===== src/rtl/error_loc_eval_pkg.sv =====
// Shared definitions for the error-locator evaluation stage and the BM stage
// that feeds it: default field/code parameters and the evaluator FSM encoding.
package error_loc_eval_pkg;

    localparam int          M_DEFAULT    = 13;
    localparam int          T_DEFAULT    = 119;
    localparam int          N_DEFAULT    = 6960;
    localparam logic [12:0] POLY_DEFAULT = 13'b0000000011011;

    typedef enum logic [2:0] {
        IDLE  = 3'd0,
        FETCH = 3'd1,
        LOAD  = 3'd2,
        EVAL  = 3'd3,
        EMIT  = 3'd4,
        FIN   = 3'd5
    } eval_state_e;

endpackage


===== src/rtl/error_loc_eval_gf_mul.sv =====
// Combinational GF(2^m) multiplier: MSB-first shift-and-add with the
// reduction folded into every shift, so no wide intermediate product exists.
module gf_mul
    import error_loc_eval_pkg::*;
#(
    parameter int         m    = M_DEFAULT,
    parameter logic [m-1:0] poly = POLY_DEFAULT[m-1:0]
) (
    input  logic [m-1:0] a_i,
    input  logic [m-1:0] b_i,
    output logic [m-1:0] p_o
);

    logic [m-1:0] acc;

    always_comb begin
        acc = '0;
        for (int i = m - 1; i >= 0; i--) begin
            acc = {acc[m-2:0], 1'b0} ^ (acc[m-1] ? poly : '0);
            if (b_i[i]) begin
                acc = acc ^ a_i;
            end
        end
        p_o = acc;
    end

endmodule


===== src/rtl/error_loc_eval.sv =====
// Chien-style error-locator evaluator: for every support element alpha_k it
// evaluates sigma(alpha_k) by Horner's rule and reports whether it is a root.
module error_loc_eval
    import error_loc_eval_pkg::*;
#(
    parameter int           m    = M_DEFAULT,
    parameter int           t    = T_DEFAULT,
    parameter int           n    = N_DEFAULT,
    parameter logic [m-1:0] poly = POLY_DEFAULT[m-1:0],
    localparam int          AW   = (n > 1) ? $clog2(n) : 1
) (
    input  logic             clk,
    input  logic             rst_n,
    input  logic             start,
    input  logic [m*(t+1)-1:0] error_loc_poly,
    output logic             supp_rd_en,
    output logic [AW-1:0]    supp_rd_addr,
    input  logic [m-1:0]     supp_dout,
    output logic             err_valid,
    output logic             err_bit,
    output logic [AW-1:0]    err_addr,
    output logic             busy,
    output logic             done
);

    localparam int JW = (t > 1) ? $clog2(t) : 1;
    localparam int PW = m * (t + 1);

    eval_state_e     state_q, state_d;
    logic [PW-1:0]   poly_q, poly_d;
    logic [AW-1:0]   k_q, k_d;
    logic [m-1:0]    alpha_q, alpha_d;
    logic [m-1:0]    acc_q, acc_d;
    logic [JW-1:0]   j_q, j_d;
    logic [m-1:0]    prod;
    logic [m-1:0]    coef_j;

    gf_mul #(
        .m    (m),
        .poly (poly)
    ) u_gf_mul (
        .a_i (acc_q),
        .b_i (alpha_q),
        .p_o (prod)
    );

    assign coef_j = poly_q[int'(j_q) * m +: m];
    assign busy   = (state_q != IDLE);

    always_ff @(posedge clk or negedge rst_n) begin
        if (!rst_n) begin
            state_q <= IDLE;
            poly_q  <= '0;
            k_q     <= '0;
            alpha_q <= '0;
            acc_q   <= '0;
            j_q     <= '0;
        end else begin
            state_q <= state_d;
            poly_q  <= poly_d;
            k_q     <= k_d;
            alpha_q <= alpha_d;
            acc_q   <= acc_d;
            j_q     <= j_d;
        end
    end

    // Outputs are decoded purely from the state register so reset clears
    // them immediately and nothing moves until a start is accepted.
    always_comb begin
        state_d      = state_q;
        poly_d       = poly_q;
        k_d          = k_q;
        alpha_d      = alpha_q;
        acc_d        = acc_q;
        j_d          = j_q;
        supp_rd_en   = 1'b0;
        supp_rd_addr = '0;
        err_valid    = 1'b0;
        err_bit      = 1'b0;
        err_addr     = '0;
        done         = 1'b0;

        case (state_q)
            IDLE: begin
                if (start) begin
                    poly_d  = error_loc_poly;
                    k_d     = '0;
                    state_d = FETCH;
                end
            end
            FETCH: begin
                supp_rd_en   = 1'b1;
                supp_rd_addr = k_q;
                state_d      = LOAD;
            end
            LOAD: begin
                alpha_d = supp_dout;
                acc_d   = poly_q[t*m +: m];
                j_d     = JW'(t - 1);
                state_d = EVAL;
            end
            EVAL: begin
                acc_d = prod ^ coef_j;
                if (j_q == '0) begin
                    state_d = EMIT;
                end else begin
                    j_d = j_q - 1'b1;
                end
            end
            EMIT: begin
                err_valid = 1'b1;
                err_bit   = (acc_q == '0);
                err_addr  = k_q;
                if (k_q == AW'(n - 1)) begin
                    state_d = FIN;
                end else begin
                    k_d     = k_q + 1'b1;
                    state_d = FETCH;
                end
            end
            FIN: begin
                done    = 1'b1;
                state_d = IDLE;
            end
            default: begin
                state_d = IDLE;
            end
        endcase
    end

endmodule

===== config.mk =====
export PLATFORM = asap7
export DESIGN_NAME = error_loc_eval
export DESIGN_NICKNAME = d
export VERILOG_FILES = /design/src/rtl/error_loc_eval_pkg.sv /design/src/rtl/error_loc_eval_gf_mul.sv /design/src/rtl/error_loc_eval.sv
export SDC_FILE = /design/constraint.sdc
export NUM_CORES = 2
export LEC_CHECK = 0
export BUFFER_PORTS_ARGS = -buffer_cell BUFx2_ASAP7_75t_R
export CORE_AREA = 1.5 1.5 53.9 54.1
export CORNER = BC
export DETAILED_ROUTE_END_ITERATION = 6
export DIE_AREA = 0 0 55.4 55.6
export PLACE_DENSITY = 0.71
export SLEW_MARGIN = 20
export SYNTH_ARGS = -nofsm -noshare
export SYNTH_HDL_FRONTEND = slang
export SYNTH_SLANG_ARGS = --single-unit

===== constraint.sdc =====
# times in ps, capacitances in fF
create_clock -name clk -period 280 [get_ports clk]
set_input_delay 14 -clock clk [delete_from_list [all_inputs] [get_ports clk]]
set_output_delay 14 -clock clk [all_outputs]
set_load 10 [all_outputs]

==> impl_metrics.toml <==
[critical_path]
cp-endpoint = "acc_q[5]"
cp-start-kind = "flop"
crit_type = "reg2reg"
worst-path-max-fanout = 32
crit_required_ps = 343
worst_setup_sp = "j_q[1]"
cp_cell_sequence = "BUFx6f, INVx11, BUFx3, BUFx6f, OA211x2, OR3x1, AND3x1, OA21x2, OR3x1, AND2x2, AO32x1, XNOR2x1, AO21x1, OAI21x1"
largest_incremental_delay_on_the_critical_path_ps = 46
worstReg2RegStart = "j_q[1]"
critical_path.endpoint_type = "flop"
critical_path_arrival_ps = 433
cp_slowest_cell = "DFFASRHQNx1_ASAP7_75t_R"
r2r_end = "acc_q[5]"
worst_r2r_path_depth = 14
reg2reg_setup_slack_ps = -91

[placed_design]
dp_hpwl_um = 37700
place_congestion = 0.659
place_area_sq_um = 1480
placedCellCount = 12700
pre_cts_ws_ps = -87.4
buffer_ports.inserted = 1606

[cells_and_area]
final_core_util_pct = 71.8
post_synthesis_to_final_layout_area_growth_pct = 56.0
finalNonFillerCells = 18700
share_of_cells_above_drive_strength_1_pct = 55.8
insertedDiodeCount = 0
final_design_area_no_fill_sq_um = 1970
final_net_count = 19600

[logic_synthesis]
cell_taking_the_most_area_after_synthesis = "DFFASRHQNx1_ASAP7_75t_R"
synth-simple-area-share_pct = 21.9
yosys-top-cells-area = "DFFASRHQNx1_ASAP7_75t_R 48%, AO21x1_ASAP7_75t_R 12%, NOR2x1_ASAP7_75t_R 7.1%"
synth-compound-area-share_pct = 20.1
syn-instance-count = 9058
most_frequent_cells_after_synthesis = "1705 x AO21x1_ASAP7_75t_R, 1609 x DFFASRHQNx1_ASAP7_75t_R, 1019 x NOR2x1_ASAP7_75t_R"
synth-adder-area-share_pct = 0
yosys_register_bits = 1609
synth_warnings = 1
synth_cell_type_count = 36
dominant_combinational_cell_family_by_area_after_synthesis = "simple AND/OR/NAND/NOR gates"
netlist.area_leader.share_pct = 48.3
postSynth.topFlopCell = "DFFASRHQNx1_ASAP7_75t_R"
synth_xor_xnor_area_share_pct = 2.59
yosysMostFrequentCell = "AO21x1_ASAP7_75t_R"
syn_area_sq_um = 1260
yosysSeqAreaShare_pct = 48.3
postSynthAreaPerCell_sq_um = 0.139
synthArstFlopShare_pct = 100

[clocking]
clk_transition_reported_paths_ps = 32
ctsHtreeMaxLevel = 3
cts_max_path_buffers = 3
root_buffer = "BUFx16f_ASAP7_75t_R"
cts_buffers = 86
worstSkewPairLatency_ps = 93
cts_tree = "built"
sinks_on_the_clock_net = 1609

[global_route]
global_route.usage.total_pct = 18.8
grt_max_degree = 121
grt.overflow.total = 0
first_global_vias = 105000
grt_pass1_wl_um = 70000

[route]
drcViolationCount = 0
wl_m4_um = 13800
route.antenna.remaining_nets = 0
via_per_inst = 7.88
drt_pass1_iterations = 7
route.final.wire_length_um = 64300
m3RoutedLength_um = 29600
highest-signal-layer = "M7"
wl_m2_um = 14400
drt_first_iter_violations = 5654
via_count_of_the_routed_design = 147000
wl_per_cell_um = 3.44

[pwr]
power_per_cell_area_nw_per_um2 = 33000
totalPowerFinal_mw = 64.9
total_leakage_power_nw = 1090
maximum_vdd_ir_drop_uv = 44800

[sta]
hold_ws_ps = -41.2
clock.fmax_ghz = 2.70
layout_min_cycle_time_ps = 371
grt_setup_unrepaired = "true"
final_hold_vio_count = 928
tightestPinTransition_ps = 223
timing.final.ws_setup_ps = -90.8
finalSetupViolations = 83
clock_skew_after_layout_ps = 16.9
max-slew-margin-rel_pct = 30.4
tns_ps = -1915
finalMaxSlewViolations = 0
layout_worst_path_cycle_share_pct = 132

[run_status]
outcome = "complete, but fails checks"
violated_checks = "negative hold slack, negative setup slack"

[floorplan]
initial_utilization_pct = 46.0
die_ht_um = 55.6
ioPinCount = 1607
die_w_um = 55.4
floorplan.core_area_sq_um = 2740
die_area_sq_um = 3080
std_cell_rows = 194

[worst_hold_path]
hp-class = "in2reg"

[flow_run]
max_cap_violations = 0
==> sequential cells by signal, summed over array words and instances, names as in the netlist <==
signal and flops:
poly_q 1560, acc_q 13, alpha_q 13, k_q 13, j_q 7, state_q 3
==> how the worst min path moves through the flow <==
stage	startpoint	to	slack (ps)	cells after the start
6_report	error_loc_poly[1274]	poly_q[1274]	-41	4
3_5_place_dp	rst_n	poly_q[116]	15	1
2_1_floorplan	rst_n	acc_q[0]	-3	0
4_1_cts	error_loc_poly[936]	poly_q[936]	-66	4
3_3_place_gp	rst_n	poly_q[811]	15	1
5_1_grt	error_loc_poly[1274]	poly_q[1274]	-47	4
==> worst max-delay path: cells and delay by family (launching register included) <==
family                    cells  cell delay (ps)
and+or+nand+nor               4               86
DFF                           1               46
xor gates and xnor gates      1               18
buffers and inverters         4               62
AOI/OAI and AO/OA             5              112
==> cell families after synthesis <==
logic type,Yosys count
and+or+nand+nor,3154
AOI/OAI and AO/OA,2605
DFF,1609
buffers and inverters,1487
xor gates and xnor gates,202
other,1
==> routing by layer <==
layer  vias to the layer above  GRT usage (%)
M1                       46000              -
M5                         350           6.10
M2                       72900           39.6
M4                        4670           10.2
M3                       23100           37.1
M6                          49         0.0178
M7                           -         0.0161
==> layout make-up <==
cell class,count,area [sq um]
flip-flops and latches,1609,610
inverters,740,32.7
repair buffers,7998,623
multi-input cells,5961,568
well taps,584,17.0
clock inverters,42,7.06
clock buffers,114,41.2
fillers,9081,774
tie cells,1609,70.4
==> timing repair <==
action | in CTS | in global routing
hold buffers | 2580 | 3111
hold endpoints to repair | 2708 | 1574
resized for setup | 162 | 167
pin swaps | 38 | 45
cloned | 5 | 27
endpoints found under the setup margin | 56 | 585
setup buffers | 32 | 52
==> report_power, final <==
part           leakage [nW]  total [mW]  internal [mW]  switching, mW
Clock                  46.1        8.06           4.54           3.52
Combinational           856        38.9           20.5           18.4
Sequential              184        17.9           14.6           3.31
Total                  1090        64.9           39.7           25.2
==> cell usage in the layout, fill, tap and decap left out, types with 62 or more instances in the layout <==
cell                        n
BUFx2_ASAP7_75t_R        7288
XNOR2x2_ASAP7_75t_R       179
BUFx24_ASAP7_75t_R         84
BUFx3_ASAP7_75t_R         377
BUFx12f_ASAP7_75t_R        62
AND2x2_ASAP7_75t_R        750
AO21x1_ASAP7_75t_R       1701
BUFx6f_ASAP7_75t_R        223
OA211x2_ASAP7_75t_R       747
OR2x2_ASAP7_75t_R          70
DFFASRHQNx1_ASAP7_75t_R  1609
INVx1_ASAP7_75t_R         732
OA21x2_ASAP7_75t_R         63
TIEHIx1_ASAP7_75t_R      1609
AND3x1_ASAP7_75t_R        118
OR3x1_ASAP7_75t_R         386
NAND2x1_ASAP7_75t_R       722
NOR2x1_ASAP7_75t_R       1006
Note: power is estimated with default switching activity, not from simulation.
